$ cat src/rtl/piano_voice_allocator_pkg.sv
// Shared note/voice definitions for the piano voice allocator.
package piano_pkg;

  localparam int unsigned NUM_NOTES = 8;
  localparam int unsigned NOTE_W    = 3;

  localparam logic [NOTE_W-1:0] NOTE_C  = 3'd0;
  localparam logic [NOTE_W-1:0] NOTE_D  = 3'd1;
  localparam logic [NOTE_W-1:0] NOTE_E  = 3'd2;
  localparam logic [NOTE_W-1:0] NOTE_F  = 3'd3;
  localparam logic [NOTE_W-1:0] NOTE_G  = 3'd4;
  localparam logic [NOTE_W-1:0] NOTE_A  = 3'd5;
  localparam logic [NOTE_W-1:0] NOTE_B  = 3'd6;
  localparam logic [NOTE_W-1:0] NOTE_C2 = 3'd7;

  typedef enum logic [1:0] {
    IDLE    = 2'd0,
    ACTIVE  = 2'd1,
    RELEASE = 2'd2
  } voice_state_t;

endpackage

$ cat src/rtl/piano_voice_allocator_if.sv
// Key-switch inputs and per-voice control outputs of the allocator.
interface piano_voice_allocator_if
  import piano_pkg::*;
#(
  parameter int unsigned NUM_VOICES = 4
);

  logic [NUM_NOTES-1:0]         sw;
  logic [NUM_NOTES-1:0]         db_keys;
  logic [NOTE_W*NUM_VOICES-1:0] voice_note;
  logic [NUM_VOICES-1:0]        voice_gate;
  logic [NUM_VOICES-1:0]        voice_busy;
  logic [NUM_VOICES-1:0]        voice_start;
  logic                         starved;

  // Allocator side: consumes switches, drives voice controls.
  modport master (
    input  sw,
    output db_keys, voice_note, voice_gate, voice_busy, voice_start, starved
  );

  // Board/tone-generator side.
  modport slave (
    output sw,
    input  db_keys, voice_note, voice_gate, voice_busy, voice_start, starved
  );

endinterface

$ cat src/rtl/piano_voice_allocator_key_debounce.sv
// Two-flop synchroniser plus stable-count debouncer for a single key.
module key_debounce #(
  parameter int unsigned DEBOUNCE_CYCLES = 250000
) (
  input  logic clk,
  input  logic rst_n,
  input  logic sw,
  output logic db
);

  localparam int unsigned CNT_W = (DEBOUNCE_CYCLES > 1) ? $clog2(DEBOUNCE_CYCLES) : 1;
  localparam logic [CNT_W-1:0] CNT_LAST = CNT_W'(DEBOUNCE_CYCLES - 1);

  logic             sync1;
  logic             sync2;
  logic [CNT_W-1:0] cnt;

  // Bring the asynchronous switch into the clk domain.
  always_ff @(posedge clk or negedge rst_n) begin
    if (!rst_n) begin
      sync1 <= 1'b0;
      sync2 <= 1'b0;
    end else begin
      sync1 <= sw;
      sync2 <= sync1;
    end
  end

  // Toggle the debounced level only after it has differed for the full window.
  always_ff @(posedge clk or negedge rst_n) begin
    if (!rst_n) begin
      cnt <= '0;
      db  <= 1'b0;
    end else if (sync2 == db) begin
      cnt <= '0;
    end else if (cnt == CNT_LAST) begin
      cnt <= '0;
      db  <= ~db;
    end else begin
      cnt <= cnt + CNT_W'(1);
    end
  end

endmodule

$ cat src/rtl/piano_voice_allocator.sv
// Debounces the eight key switches and assigns pressed notes to a pool of
// voices, each running IDLE -> ACTIVE -> RELEASE -> IDLE.
module piano_voice_allocator
  import piano_pkg::*;
#(
  parameter int unsigned NUM_VOICES      = 4,
  parameter int unsigned DEBOUNCE_CYCLES = 250000,
  parameter int unsigned RELEASE_CYCLES  = 1000000
) (
  input logic                    clk,
  input logic                    rst_n,
  piano_voice_allocator_if.master bus
);

  localparam int unsigned REL_W = (RELEASE_CYCLES > 1) ? $clog2(RELEASE_CYCLES) : 1;
  localparam logic [REL_W-1:0] REL_LOAD = REL_W'(RELEASE_CYCLES - 1);

  logic [NUM_NOTES-1:0]  db_keys;

  voice_state_t          state_q [NUM_VOICES];
  voice_state_t          state_d [NUM_VOICES];
  logic [NOTE_W-1:0]     note_q  [NUM_VOICES];
  logic [NOTE_W-1:0]     note_d  [NUM_VOICES];
  logic [REL_W-1:0]      rel_q   [NUM_VOICES];
  logic [REL_W-1:0]      rel_d   [NUM_VOICES];

  logic [NUM_VOICES-1:0] gate_q, gate_d;
  logic [NUM_VOICES-1:0] busy_q, busy_d;
  logic [NUM_VOICES-1:0] start_q, start_d;
  logic                  starved_q, starved_d;

  logic [NUM_NOTES-1:0]  held;
  logic [NUM_NOTES-1:0]  unassigned;
  logic                  have_key;
  logic [NOTE_W-1:0]     grant_note;
  logic [NUM_VOICES-1:0] idle_vec;
  logic [NUM_VOICES-1:0] idle_lsb;

  // One synchroniser/debouncer per key.
  for (genvar n = 0; n < NUM_NOTES; n++) begin : g_key
    key_debounce #(
      .DEBOUNCE_CYCLES(DEBOUNCE_CYCLES)
    ) u_key_debounce (
      .clk  (clk),
      .rst_n(rst_n),
      .sw   (bus.sw[n]),
      .db   (db_keys[n])
    );
  end

  // Allocation decision and per-voice next state.
  always_comb begin
    held       = '0;
    idle_vec   = '0;
    have_key   = 1'b0;
    grant_note = '0;
    gate_d     = '0;
    busy_d     = '0;
    start_d    = '0;

    // A note is covered while any busy voice holds it, including in its tail.
    for (int v = 0; v < NUM_VOICES; v++) begin
      if (state_q[v] != IDLE) held[note_q[v]] = 1'b1;
      idle_vec[v] = (state_q[v] == IDLE);
    end
    unassigned = db_keys & ~held;

    // Lowest unassigned note wins: scan downward so the last hit is the lowest.
    for (int n = NUM_NOTES - 1; n >= 0; n--) begin
      if (unassigned[n]) begin
        have_key   = 1'b1;
        grant_note = NOTE_W'(n);
      end
    end

    // Lowest IDLE voice as a one-hot mask.
    idle_lsb = idle_vec & (~idle_vec + NUM_VOICES'(1));

    for (int v = 0; v < NUM_VOICES; v++) begin
      state_d[v] = state_q[v];
      note_d[v]  = note_q[v];
      rel_d[v]   = rel_q[v];
      case (state_q[v])
        IDLE: begin
          if (have_key && idle_lsb[v]) begin
            state_d[v] = ACTIVE;
            note_d[v]  = grant_note;
            start_d[v] = 1'b1;
          end
        end
        ACTIVE: begin
          if (!db_keys[note_q[v]]) begin
            state_d[v] = RELEASE;
            rel_d[v]   = REL_LOAD;
          end
        end
        RELEASE: begin
          // Retrigger beats expiry when both happen together.
          if (db_keys[note_q[v]]) begin
            state_d[v] = ACTIVE;
            start_d[v] = 1'b1;
          end else if (rel_q[v] == '0) begin
            state_d[v] = IDLE;
          end else begin
            rel_d[v] = rel_q[v] - REL_W'(1);
          end
        end
        default: state_d[v] = IDLE;
      endcase
      gate_d[v] = (state_d[v] == ACTIVE);
      busy_d[v] = (state_d[v] != IDLE);
    end

    starved_d = have_key && (idle_vec == '0);
  end

  // Voice state and registered outputs.
  always_ff @(posedge clk or negedge rst_n) begin
    if (!rst_n) begin
      for (int v = 0; v < NUM_VOICES; v++) begin
        state_q[v] <= IDLE;
        note_q[v]  <= '0;
        rel_q[v]   <= '0;
      end
      gate_q    <= '0;
      busy_q    <= '0;
      start_q   <= '0;
      starved_q <= 1'b0;
    end else begin
      for (int v = 0; v < NUM_VOICES; v++) begin
        state_q[v] <= state_d[v];
        note_q[v]  <= note_d[v];
        rel_q[v]   <= rel_d[v];
      end
      gate_q    <= gate_d;
      busy_q    <= busy_d;
      start_q   <= start_d;
      starved_q <= starved_d;
    end
  end

  // Flatten per-voice notes onto the output bus.
  for (genvar v = 0; v < NUM_VOICES; v++) begin : g_note
    assign bus.voice_note[NOTE_W*v +: NOTE_W] = note_q[v];
  end

  assign bus.db_keys     = db_keys;
  assign bus.voice_gate  = gate_q;
  assign bus.voice_busy  = busy_q;
  assign bus.voice_start = start_q;
  assign bus.starved     = starved_q;

endmodule

$ cat src/flat_wrapper.sv
// flat-port wrapper written by rule: the top's interface ports become plain ports
module piano_voice_allocator_flat import piano_pkg::*;
#(
  parameter int unsigned NUM_VOICES      = 4,
  parameter int unsigned DEBOUNCE_CYCLES = 250000,
  parameter int unsigned RELEASE_CYCLES  = 1000000
)
  (clk, rst_n, bus_sw, bus_db_keys, bus_voice_note, bus_voice_gate, bus_voice_busy, bus_voice_start, bus_starved);
  piano_voice_allocator_if #(.NUM_VOICES(NUM_VOICES)) bus_i ();
  input logic clk;
  input logic rst_n;
  input wire logic [$bits(bus_i.sw)-1:0] bus_sw;
  output wire logic [$bits(bus_i.db_keys)-1:0] bus_db_keys;
  output wire logic [$bits(bus_i.voice_note)-1:0] bus_voice_note;
  output wire logic [$bits(bus_i.voice_gate)-1:0] bus_voice_gate;
  output wire logic [$bits(bus_i.voice_busy)-1:0] bus_voice_busy;
  output wire logic [$bits(bus_i.voice_start)-1:0] bus_voice_start;
  output wire logic [$bits(bus_i.starved)-1:0] bus_starved;
  assign bus_i.sw = bus_sw;
  assign bus_db_keys = bus_i.db_keys;
  assign bus_voice_note = bus_i.voice_note;
  assign bus_voice_gate = bus_i.voice_gate;
  assign bus_voice_busy = bus_i.voice_busy;
  assign bus_voice_start = bus_i.voice_start;
  assign bus_starved = bus_i.starved;
  piano_voice_allocator #(.NUM_VOICES(NUM_VOICES), .DEBOUNCE_CYCLES(DEBOUNCE_CYCLES), .RELEASE_CYCLES(RELEASE_CYCLES)) u_core (.clk(clk), .rst_n(rst_n), .bus(bus_i));
endmodule
$ cat config.mk
export PLATFORM = asap7
export DESIGN_NAME = piano_voice_allocator_flat
export DESIGN_NICKNAME = d
export VERILOG_FILES = /design/src/rtl/piano_voice_allocator_pkg.sv /design/src/rtl/piano_voice_allocator_if.sv /design/src/rtl/piano_voice_allocator_key_debounce.sv /design/src/rtl/piano_voice_allocator.sv /design/src/flat_wrapper.sv
export SDC_FILE = /design/constraint.sdc
export NUM_CORES = 1
export LEC_CHECK = 0
export ABC_CLOCK_PERIOD_IN_PS = 730
export BUFFER_PORTS_ARGS = -buffer_cell BUFx2_ASAP7_75t_R
export CAP_MARGIN = 20
export CORE_MARGIN = 0.75
export CORE_UTILIZATION = 55
export CORNER = WC
export CTS_CLUSTER_SIZE = 10
export DETAILED_ROUTE_END_ITERATION = 6
export PLACE_DENSITY = 0.74
export SLEW_MARGIN = 0
export SYNTH_ARGS = -nofsm -noshare
export SYNTH_HDL_FRONTEND = slang
export SYNTH_HIERARCHICAL = 1
export SYNTH_MINIMUM_KEEP_SIZE = 0
export SYNTH_SLANG_ARGS = --single-unit
$ cat constraint.sdc
# times in ps, capacitances in fF
create_clock -name clk -period 730 [get_ports clk]
set_input_delay 219 -clock clk [delete_from_list [all_inputs] [get_ports clk]]
set_output_delay 219 -clock clk [all_outputs]
set_load 3 [all_outputs]
==> summary.md, run 1 <==
| Metric | Value |
|---|---|
| Pin count of the biggest net entering global routing | between 80 and 90 |
| Leakage power | approximately 2800 nW |
| Die area | 486.1 sq um |
| Sum Neg Setup Slack | 0 ps |
| Grt ovf | 0 |
| Worst-Skew Late Latency | around 140 ps |
| RSZ-0062 raised after global routing | false |
| Adder-Cell Fraction of Synth Area | less than 1% |
| CP Launch Type | flop |
| Hold path startpoint | u_core/g_key[6].u_key_debounce/sync1$_DFF_PN0_ |
| Multi-input logic area | around 110 sq um |
| Final #Nets | roughly 1800 |
| Htree depth | 2 |
| Hold depth | 1 |
| Row count | 75 |
| P per Cell Area | approximately 2200 mW/mm^2 |
| IO Count | 43 |
| Max_cap viols | 0 |
| R2R cell count | 8 |
| Die height | around 22 microns |
| Post-synthesis sequential area ratio | 45.22% |
| Worst Setup SP | u_core/bus.voice_note[0]$_DFFE_PN0P_ |
| Routed vias/inst | 7.798 |
| Clock skew | 11.06 ps |
| Syn avg cell area | roughly 0.15 sq um |
| Fin. Hold Viols | 0 |
| Area grow syn2layout | 7.955% |
| Total core area | 415.5 sq um |
| Post-synthesis cell area | about 230 sq um |
| Tmin final | about 660 ps |
| Status | finished, final reports clean |
| Place WS | between 100 and 150 ps |
| DRT Wirelength | 4041 microns |
| # setup viols final | 0 |
| Die X | roughly 22 microns |
| Post-CTS sizing | 0 |
| RD Place Congestion | around 0.57 |
| Final worst slack | a little over 70 ps |
| Syn Inst Count | approximately 1600 |
| CTS tree | built |
| Hold_buf cts | 0 |
| Worst Path Arrival | about 440 ps |
| Kind of critical path | reg -> out |
| FILL cells | about 2100 |
| Non-Filler Instances | roughly 2000 |
| Req. time, crit path | just over 500 ps |
| Async SR Flop Fraction | 100.0% |
| Simple-gate portion of the synthesized area | approximately 27% |
| Antenna viol nets, final | 0 |
| Vias in the first global route | about 14000 |
| Buffer depth of the longest clock path | 3 |
| Synth cell types | 45 |
| Placed Cells | 1946 |
| Largest family of logic cells by synthesized area | simple AND/OR/NAND/NOR gates |
| Compound-cell area share of the yosys netlist | between 10% and 20% |
| Period utilisation layout | about nine tenths |
| Clk slew on worst S/H paths | approximately 22 ps |
| Peak supply drop | around 0.0014 V |
| Fmax | ~1.5 GHz |
| Slew @ Worst Pin | between 200 and 250 ps |
| Yosys warning count | 41 |
| Post-synthesis xor/xnor area fraction | about 1.7% |
| Port-buffer cells | 42 |
| Ant diodes | 0 |
| Most used DFF post-synth | DFFASRHQNx1 |
| Starting DRT DRC Count | ~500 |
| Pre-antenna DRT Iters | 4 |
| Drt drc | 0 |
| Sequential Area | 105.0 sq um |
| Sink Count | about 280 |
| Drt wl/cell | just over 2 microns |
| CP endpoint kind | output port |
| Overall Global Routing Usage | about 10% |
| Final Max Slew Viols | 0 |
| Vias | between 15000 and 20000 |
| Clock root cell | BUFx4 |
| Worst-path maximum fanout | 16 |
| Post-CTS Setup Inserts | 0 |
| Commonest non-fill, non-tap cells in the layout | DFFASRHQNx1, TIEHIx1, NAND2x1, AND3x1, INVx1 |
| Number of CTS-inserted buffers | 37 |
| Initial Util | between 50% and 60% |
| Placed wire-length estimate | about 2800 microns |
| First-pass GRT wire length | about 6700 microns |
| Ratio of cells with drive above 1 in the final layout | 20.24% |
| Reg2reg start | u_core/bus.voice_note[6]$_DFFE_PN0P_ |
| Yosys reg bits | ~280 |
| Rel. slew slack | 31.38% |
| Hold Path Class | reg -> reg |
-- cells in the mapped netlist, drive strengths merged, types with 39 or more instances --
master     number  area share (%)
DFFASRHQN     277              45
INV           135             2.7
AND3          134             5.1
NAND2         133             5.1
OAI21         111             5.6
BUF            99             4.6
OR3            98             3.7
AOI21          69             3.5
AO21           61             2.3
AND2           57             2.3
OR4            57             2.5
OA21           55             2.4
OR5            47             2.4
OR2            41             1.6
NOR2           39             1.5
-- area by class of cell --
| cell class | count | area share (%) |
|---|---|---|
| clock inverter | 4 | 0.1163 |
| tap | 150 | 1.745 |
| timing repair buffer | 50 | 1.576 |
| clock buffer | 58 | 3.559 |
| multi-input combinational | 1057 | 43.81 |
| tie | 277 | 4.833 |
| inverter | 135 | 2.472 |
| sequential | 277 | 41.89 |
-- final timing paths --
path / endpoint / slack [ps]
worst min register to register: u_core/g_key[6].u_key_debounce/sync2$_DFF_PN0_ / 66
min in group asynchronous: u_core/g_key[5].u_key_debounce/cnt[12]$_DFF_PN0_ / 95
worst min-delay path: u_core/g_key[6].u_key_debounce/sync2$_DFF_PN0_ / 66
worst max register to register: u_core/rel_q[35]$_DFFE_PN0P_ / 92
worst max-delay path: bus_voice_note[0] / 72
max in group asynchronous: u_core/g_key[0].u_key_debounce/cnt[16]$_DFF_PN0_ / 431
-- kinds of logic (layout without fill, tap and decap cells) --
kind of cell	Yosys count	after routing
simple gates	665	665
compound gates	366	366
flops	277	277
buf+inv	234	247
xor+xnor	25	25
other cells	9	277
fa+ha+maj	1	1
-- per-stage QoR --
stage	instance area, sq um	utilization (%)	hold WS [ps]	power [mW]
detailed placement	241.5	58.11	67.64	0.2422
floorplan	243.9	-	67.23	0.2330
global route	250.7	60.33	56.99	0.5646
global placement	241.5	58.11	67.44	0.2419
finish	250.7	60.33	65.79	0.5440
CTS	250.7	60.33	65.22	0.5479
-- flip-flops by register name, indices dropped and copies added (netlist names) --
signal	cells
u_core/bus.voice_busy	4
u_core/rel_q	80
u_core/bus.voice_start	4
u_core/g_key.u_key_debounce/sync2	8
u_core/bus.voice_note	12
u_core/bus.starved	1
u_core/state_q	4
u_core/g_key.u_key_debounce/cnt	144
u_core/g_key.u_key_debounce/sync1	8
u_core/g_key.u_key_debounce/db	8
u_core/bus.voice_gate	4
-- power by group --
group	switching, mW	leakage [nW]	total, mW	internal [mW]
logic	0.0202	2090	0.0298	0.00745
clock network	0.125	168	0.306	0.181
registers	0.00452	514	0.208	0.203
-- routing by layer --
layer,global-route usage (%),vias up,wire length (microns)
M2,24.72,8947,1562
M3,20.16,815,2024
M6,0,0,0
M5,2.240,0,102
M4,2.512,86,351
M7,0,-,0
M1,-,5810,-
-- critical path: stages (launching register included) --
cell and delay, ps:
DFFASRHQNx1 170, INVx1 66, BUFx2 57
Note: power is estimated with default switching activity, not from simulation.
==> inputs of run 2 (changes only) <==
ABC_AREA = 1   (was default)
CAP_MARGIN = default   (was 20)
REMOVE_ABC_BUFFERS = 1   (was default)
==> summary.md, run 2 <==
| Metric | Value |
|---|---|
| Vias in the first global route | 15180 (+7.4%) |
| Die X | 22.81 microns (+3.5%) |
| Commonest non-fill, non-tap cells in the layout | DFFASRHQNx1, TIEHIx1, INVx1, NAND2x1, OAI21x1 |
| Max FFs per register | 144 (unchanged) |
| Post-synthesis sequential area ratio | 42.03% (-3.2 points) |
| FILL cells | 2338 (+8.8%) |
| P per Cell Area | 2155 mW/mm^2 (-0.71%) |
| Final #Nets | 2165 (+17%) |
| Count leader, synth | DFFASRHQNx1 |
| Yosys reg bits | 277 (unchanged) |
| Row count | 78 (+4.0%) |
| Area leader, netlist | DFFASRHQNx1 |
| Place WS | 116.3 ps (+11.23 ps) |
| Port-buffer cells | 42 (unchanged) |
| Placed wire-length estimate | 3038 microns (+7.0%) |
| Rel. slew slack | 24.55% (-6.8 points) |
| IO Count | 43 (unchanged) |
| Post-synth top cells | DFFASRHQNx1, INVx1, NAND2x1 |
| Reg2reg end | u_core/rel_q[69]$_DFFE_PN0P_ |
| Grt ovf | 0 (unchanged) |
| Max_cap viols | 0 (unchanged) |
| Post-CTS Setup Inserts | 0 (unchanged) |
| Area grow syn2layout | 11.01% |
| Multi-input logic area | 128.7 sq um (+17%) |
| Sequential Area | 105.0 sq um (unchanged) |
| CP Launch Type | flop |
| Tmin final | 620.1 ps (-37.72 ps) |
| Synth cell types | 36 (-20%) |
| Vias | 16160 (+3.2%) |
| # setup viols final | 0 (unchanged) |
| Largest register by flop count | u_core/g_key.u_key_debounce/cnt |
| Yosys warning count | 41 (unchanged) |
| Hold_buf cts | 0 (unchanged) |
| Clk slew on worst S/H paths | 17 ps (-4 ps) |
| CTS tree | built |
| Final Max Slew Viols | 0 (unchanged) |
| Sink Count | 277 (unchanged) |
| Reg2reg start | u_core/rel_q[60]$_DFFE_PN0P_ |
| Initial Util | 55.76% (-0.12 points) |
| R2R cell count | 10 (+2) |
| Syn avg cell area | 0.1364 sq um (-7.4%) |
| Ratio of cells with drive above 1 in the final layout | 17.31% (-2.9 points) |
| Pin count of the biggest net entering global routing | 76 (-6.2%) |
| Hold path startpoint | u_core/g_key[6].u_key_debounce/sync1$_DFF_PN0_ |
| Total core area | 448.1 sq um (+7.8%) |
| Worst Path Arrival | 724 ps (+286 ps) |
| Async SR Flop Fraction | 100.0% (unchanged) |
| Post-synth top area share | 42.03% (-3.2 points) |
| Post-CTS sizing | 0 (unchanged) |
| Reg2reg setup slack | 110 ps (+18 ps) |
| Antenna viol nets, final | 0 (unchanged) |
| Syn Inst Count | 1832 (+16%) |
| RSZ-0062 raised after global routing | false |
| Final core occ | 61.90% (+1.6 points) |
| Most used DFF post-synth | DFFASRHQNx1 |
| Worst-path maximum fanout | 14 (-2) |
| CP endpoint kind | flop |
| Fmax | 1.613 GHz (+6.1%) |
| Clock skew | 16.47 ps (+5.410 ps) |
| Hold Path Class | reg -> reg |
| Kind of critical path | reg -> reg |
| RD Place Congestion | 0.5699 (+0.35%) |
| Die height | 22.81 microns (+3.5%) |
| Overall Global Routing Usage | 9.629% (-0.45 points) |
| Sum Neg Setup Slack | 0 ps (unchanged) |
| GRT busiest layer | M2 |
| M2 usage | 23.95% (-0.77 points) |
| Clock root cell | BUFx8 |
| Status | finished, final reports clean |
| Buffer depth of the longest clock path | 3 (unchanged) |
| Number of CTS-inserted buffers | 31 (-16%) |
| Routed vias/inst | 6.992 (-10%) |
| Grt M3 use | 20.00% (-0.15 points) |
| Ant diodes | 0 (unchanged) |
| Synth area leaders | DFFASRHQNx1, OAI21x1, NAND2x1, NOR2x1, INVx1 |
| Slew @ Worst Pin | 241.5 ps (+21.87 ps) |
| Hold depth | 1 (unchanged) |
| Req. time, crit path | 834 ps (+323 ps) |
| Starting DRT DRC Count | 294 (-41%) |
| Htree depth | 1 (-1) |
| Fin. Hold Viols | 0 (unchanged) |
| Final worst slack | 109.9 ps (+37.72 ps) |
| Post-synthesis cell area | 249.9 sq um (+7.6%) |
| Die area | 520.4 sq um (+7.1%) |
| Peak supply drop | 0.002269 V (+67%) |
| Hold EP | u_core/g_key[6].u_key_debounce/sync2$_DFF_PN0_ |
| Period utilisation layout | 84.95% (-5.2 points) |
| Drt wl/cell | 1.781 microns (-11%) |
| Drt drc | 0 (unchanged) |
| DRT Wirelength | 4116 microns (+1.9%) |
| Leakage power | 3116 nW (+13%) |
| Non-Filler Instances | 2311 (+15%) |
| Worst-Skew Late Latency | 144 ps (about the same) |
| First-pass GRT wire length | 6974 microns (+4.6%) |
| Pre-antenna DRT Iters | 4 (unchanged) |
| Placed Cells | 2278 (+17%) |
| Grt M4 use | 1.588% (-0.92 points) |
==> run 2: changes by cell type after synthesis, sizes merged, moves of 41 or more <==
cell	previous run	this run
BUF	99	37
OR4	57	2
OR3	98	47
NAND2	133	243
INV	135	271
OR5	47	0
OAI21	111	191
NOR2	39	193
OR2	41	0
==> run 2: layout make-up <==
| cell class | instances | share of cell area [%] |
|---|---|---|
| clock buffer | 32 | 3.501 |
| timing repair buffer | 59 | 1.698 |
| sequential | 277 | 37.86 |
| inverter | 271 | 4.500 |
| tie | 277 | 4.368 |
| multi-input combinational | 1238 | 46.38 |
| clock inverter | 1 | 0.05257 |
| tap | 156 | 1.640 |
==> run 2: metal layers <==
| metal | vias up | wire length [microns] |
|---|---|---|
| M4 | 75 | 287 |
| M1 | 6259 | - |
| M3 | 616 | 2108 |
| M6 | 0 | 0 |
| M7 | - | 0 |
| M5 | 0 | 91 |
| M2 | 9209 | 1628 |
==> run 2: worst max path at each step <==
stage | depth (start not counted) | to | slack (ps) | start
finish | 10 | u_core/rel_q[69]$_DFFE_PN0P_ | 110 | u_core/rel_q[60]$_DFFE_PN0P_
detailed placement | 10 | u_core/rel_q[72]$_DFFE_PN0P_ | 116 | u_core/rel_q[60]$_DFFE_PN0P_
floorplan | 10 | u_core/bus.voice_busy[3]$_DFF_PN0_ | 41 | u_core/bus.voice_note[10]$_DFFE_PN0P_
CTS | 10 | u_core/rel_q[72]$_DFFE_PN0P_ | 113 | u_core/rel_q[60]$_DFFE_PN0P_
global route | 10 | u_core/rel_q[73]$_DFFE_PN0P_ | 83 | u_core/rel_q[60]$_DFFE_PN0P_
global placement | 10 | u_core/rel_q[72]$_DFFE_PN0P_ | 131 | u_core/rel_q[60]$_DFFE_PN0P_
==> run 2: power breakdown <==
| group | switching (mW) | internal (mW) | leakage (nW) |
|---|---|---|---|
| clock network | 0.136 | 0.224 | 215 |
| logic | 0.0217 | 0.00583 | 2390 |
| registers | 0.00380 | 0.203 | 514 |
==> run 2: cells by family after synthesis <==
logic type	after synthesis	share of synthesized area [%]
AOI/OAI and AO/OA	444	19.41
xor gates and xnor gates	16	1.027
buffers and inverters	308	6.331
and+or+nand+nor	778	31.04
DFF	277	42.03
other	9	0.1576
==> run 2: stage by stage <==
stage          cell area, sq um  power (mW)  hold WS, ps
2_1_floorplan             258.2      0.2310        67.23
3_3_place_gp              267.5      0.2408        68.27
3_5_place_dp              267.5      0.2411        68.21
4_1_cts                   277.4      0.6025        68.07
5_1_grt                   277.4      0.6179        67.08
6_report                  277.4      0.5976        67.47
==> run 2: critical path, cell delays in order, from the launching register on <==
cell and delay (ps):
DFFASRHQNx1 114, NAND2x1 51, NOR2x2 43, NAND3x1 58
NOR2x1 46, NAND3x1 47, NOR3x1 46, AOI21x1 66
BUFx6f 61, OAI21x1 23, OAI21x1 18
==> inputs of run 3 (changes only) <==
ABC_CLOCK_PERIOD_IN_PS = 605   (was 730)
clock period = 605 ps   (was 730 ps; I/O delays follow)
==> summary.md, run 3 (same netlist as run 2, synthesis figures left out) <==
| Metric | Value |
|---|---|
| Max_cap viols | 0 (unchanged) |
| Worst Path Arrival | 400 ps (-325 ps) |
| CP Launch Type | flop |
| Ant diodes | 0 (unchanged) |
| Largest register by flop count | u_core/g_key.u_key_debounce/cnt |
| Die area | 520.4 sq um (unchanged) |
| IO Count | 43 (unchanged) |
| Pin count of the biggest net entering global routing | 64 (-16%) |
| Critical Path Slowest Stage Cell | DFFASRHQNx1 |
| Clock root cell | BUFx8 |
| Drt wl/cell | 1.789 microns (+0.43%) |
| DR WL M3 | 2164 microns (+2.7%) |
| Hold_buf cts | 0 (unchanged) |
| CTS tree | built |
| # setup viols final | 0 (unchanged) |
| Starting DRT DRC Count | 334 (+14%) |
| Area grow syn2layout | 11.54% |
| M2 WL | 1634 microns (+0.37%) |
| Clock skew | 19.25 ps (+2.786 ps) |
| Hold Path Class | in -> reg |
| Req. time, crit path | 424 ps (-411 ps) |
| Die height | 22.81 microns (unchanged) |
| Fin. Hold Viols | 0 (unchanged) |
| Crit-path cells | INVx1 -> BUFx2 -> BUFx2 |
| Drt drc | 0 (unchanged) |
| Fmax | ~1.7 GHz |
| Worst-Skew Late Latency | 147 ps (+2 ps) |
| Rel. slew slack | 42.33% (+18 points) |
| Largest stage delay on the critical path | 95 ps (-19 ps) |
| Place WS | 22.50 ps (-93.82 ps) |
| Worst-path maximum fanout | 6 (-8) |
| Pre-antenna DRT Iters | 4 (unchanged) |
| DRT Wirelength | 4164 microns (+1.2%) |
| Slew @ Worst Pin | 184.6 ps (-56.90 ps) |
| Placed Cells | 2294 (+0.70%) |
| M4 Routed Length | 280 microns (-2.4%) |
| Total core area | 448.1 sq um (unchanged) |
| Final Max Slew Viols | 0 (unchanged) |
| Commonest non-fill, non-tap cells in the layout | DFFASRHQNx1, TIEHIx1, INVx1, NAND2x1, OAI21x1 |
| Htree depth | 1 (unchanged) |
| Period utilisation layout | roughly 96% |
| Grt ovf | 0 (unchanged) |
| Number of CTS-inserted buffers | 31 (unchanged) |
| RSZ-0062 raised after global routing | false |
| Final worst slack | 23.79 ps (-86.08 ps) |
| RD Place Congestion | 0.5709 (+0.18%) |
| Vias | 16170 (+0.087%) |
| Clk slew on worst S/H paths | 18 ps (about the same) |
| Routed vias/inst | 6.947 (-0.64%) |
| Sink Count | 277 (unchanged) |
| Initial Util | 55.76% (unchanged) |
| Port-buffer cells | 42 (unchanged) |
| Status | finished, final reports clean |
| Most frequent CP cell | BUFx2 |
| Power Total | 0.7199 mW (+20%) |
| Final core occ | 62.20% (+0.29 points) |
| CP endpoint kind | output port |
| Leakage power | 3148 nW (+1.0%) |
| Placed wire-length estimate | 3095 microns (+1.9%) |
| Die X | 22.81 microns (unchanged) |
| Peak supply drop | 0.002757 V (+22%) |
| First-pass GRT wire length | 7073 microns (+1.4%) |
| Final #Nets | 2182 (+0.79%) |
| Kind of critical path | reg -> out |
| Non-Filler Instances | 2328 (+0.74%) |
| Worst Path Buf+Inv | 3 (+2) |
| P per Cell Area | 2583 mW/mm^2 (+20%) |
| Overall Global Routing Usage | 9.753% (+0.12 points) |
| Max FFs per register | 144 (unchanged) |
| Antenna viol nets, final | 0 (unchanged) |
| Buffer depth of the longest clock path | 3 (unchanged) |
| Ratio of cells with drive above 1 in the final layout | 17.96% (+0.65 points) |
| FILL cells | 2355 (+0.73%) |
| Row count | 78 (unchanged) |
| Vias in the first global route | 15150 (-0.24%) |
| Cell family with most CP delay | buffers and inverters |
| Tmin final | 581.2 ps |
==> run 3: changes by cell type in the layout (fill, tap and decap cells not counted) <==
cell and change:
BUFx3 +1, BUFx2 +16, BUFx5 -2, BUFx6f +2
==> run 3: worst register-to-register path, delay by kind of cell (launching register included) <==
kind	cells	stage delay (ps)
flops	1	112
buf+inv	1	73
simple gates	6	277
compound gates	3	81
==> run 3: path summary, 6_finish.rpt <==
check | cells after the start | slack, ps | end | start
min | 1 | 38 | u_core/g_key[4].u_key_debounce/sync1$_DFF_PN0_ | bus_sw[4]
max in group asynchronous | 2 | 363 | u_core/g_key[4].u_key_debounce/sync2$_DFF_PN0_ | rst_n
max | 3 | 24 | bus_db_keys[1] | u_core/g_key[1].u_key_debounce/db$_DFFE_PN0P_
max reg2reg | 10 | 25 | u_core/rel_q[64]$_DFFE_PN0P_ | u_core/rel_q[65]$_DFFE_PN0P_
min in group asynchronous | 1 | 56 | u_core/g_key[6].u_key_debounce/cnt[14]$_DFF_PN0_ | rst_n
min reg2reg | 1 | 61 | u_core/g_key[3].u_key_debounce/sync2$_DFF_PN0_ | u_core/g_key[3].u_key_debounce/sync1$_DFF_PN0_
==> run 3: area by class of cell <==
class                      instances  area (sq um)  share of cell area [%]
multi-input combinational       1238         128.7                   46.17
sequential                       277         105.0                   37.68
inverter                         271         12.48                   4.478
tie                              277         12.12                   4.348
clock buffer                      32         9.710                   3.484
timing repair buffer              76         6.022                   2.161
tap                              156         4.549                   1.632
clock inverter                     1        0.1458                 0.05232
==> run 3: metal layers <==
layer	vias to the layer above	part of all wire [%]	global-route usage, %
M5	0	2.0	1.462
M3	610	52	20.33
M4	84	6.7	1.691
M1	6292	-	-
M6	0	0	0
M2	9187	39	24.20
M7	-	0	0
==> run 3: timing repair <==
item | in CTS | in global routing
setup buffers | 0 | 1
setup endpoints to repair | 0 | 7
resized for setup | 0 | 0
==> run 3: where the power goes <==
part / internal, mW / switching, mW
registers: 0.245 / 0.00465
clock network: 0.270 / 0.163
logic: 0.00718 / 0.0264
total: 0.523 / 0.194
==> run 3: through the flow <==
stage                     hold WS (ps)  setup TNS, ps  area [sq um]
after global routing             29.74              0         278.7
final                            38.00              0         278.7
after floorplan                  67.23          -2608         258.2
after global placement           67.48              0         268.7
after CTS                        31.51              0         278.5
after detailed placement         67.66              0         268.7
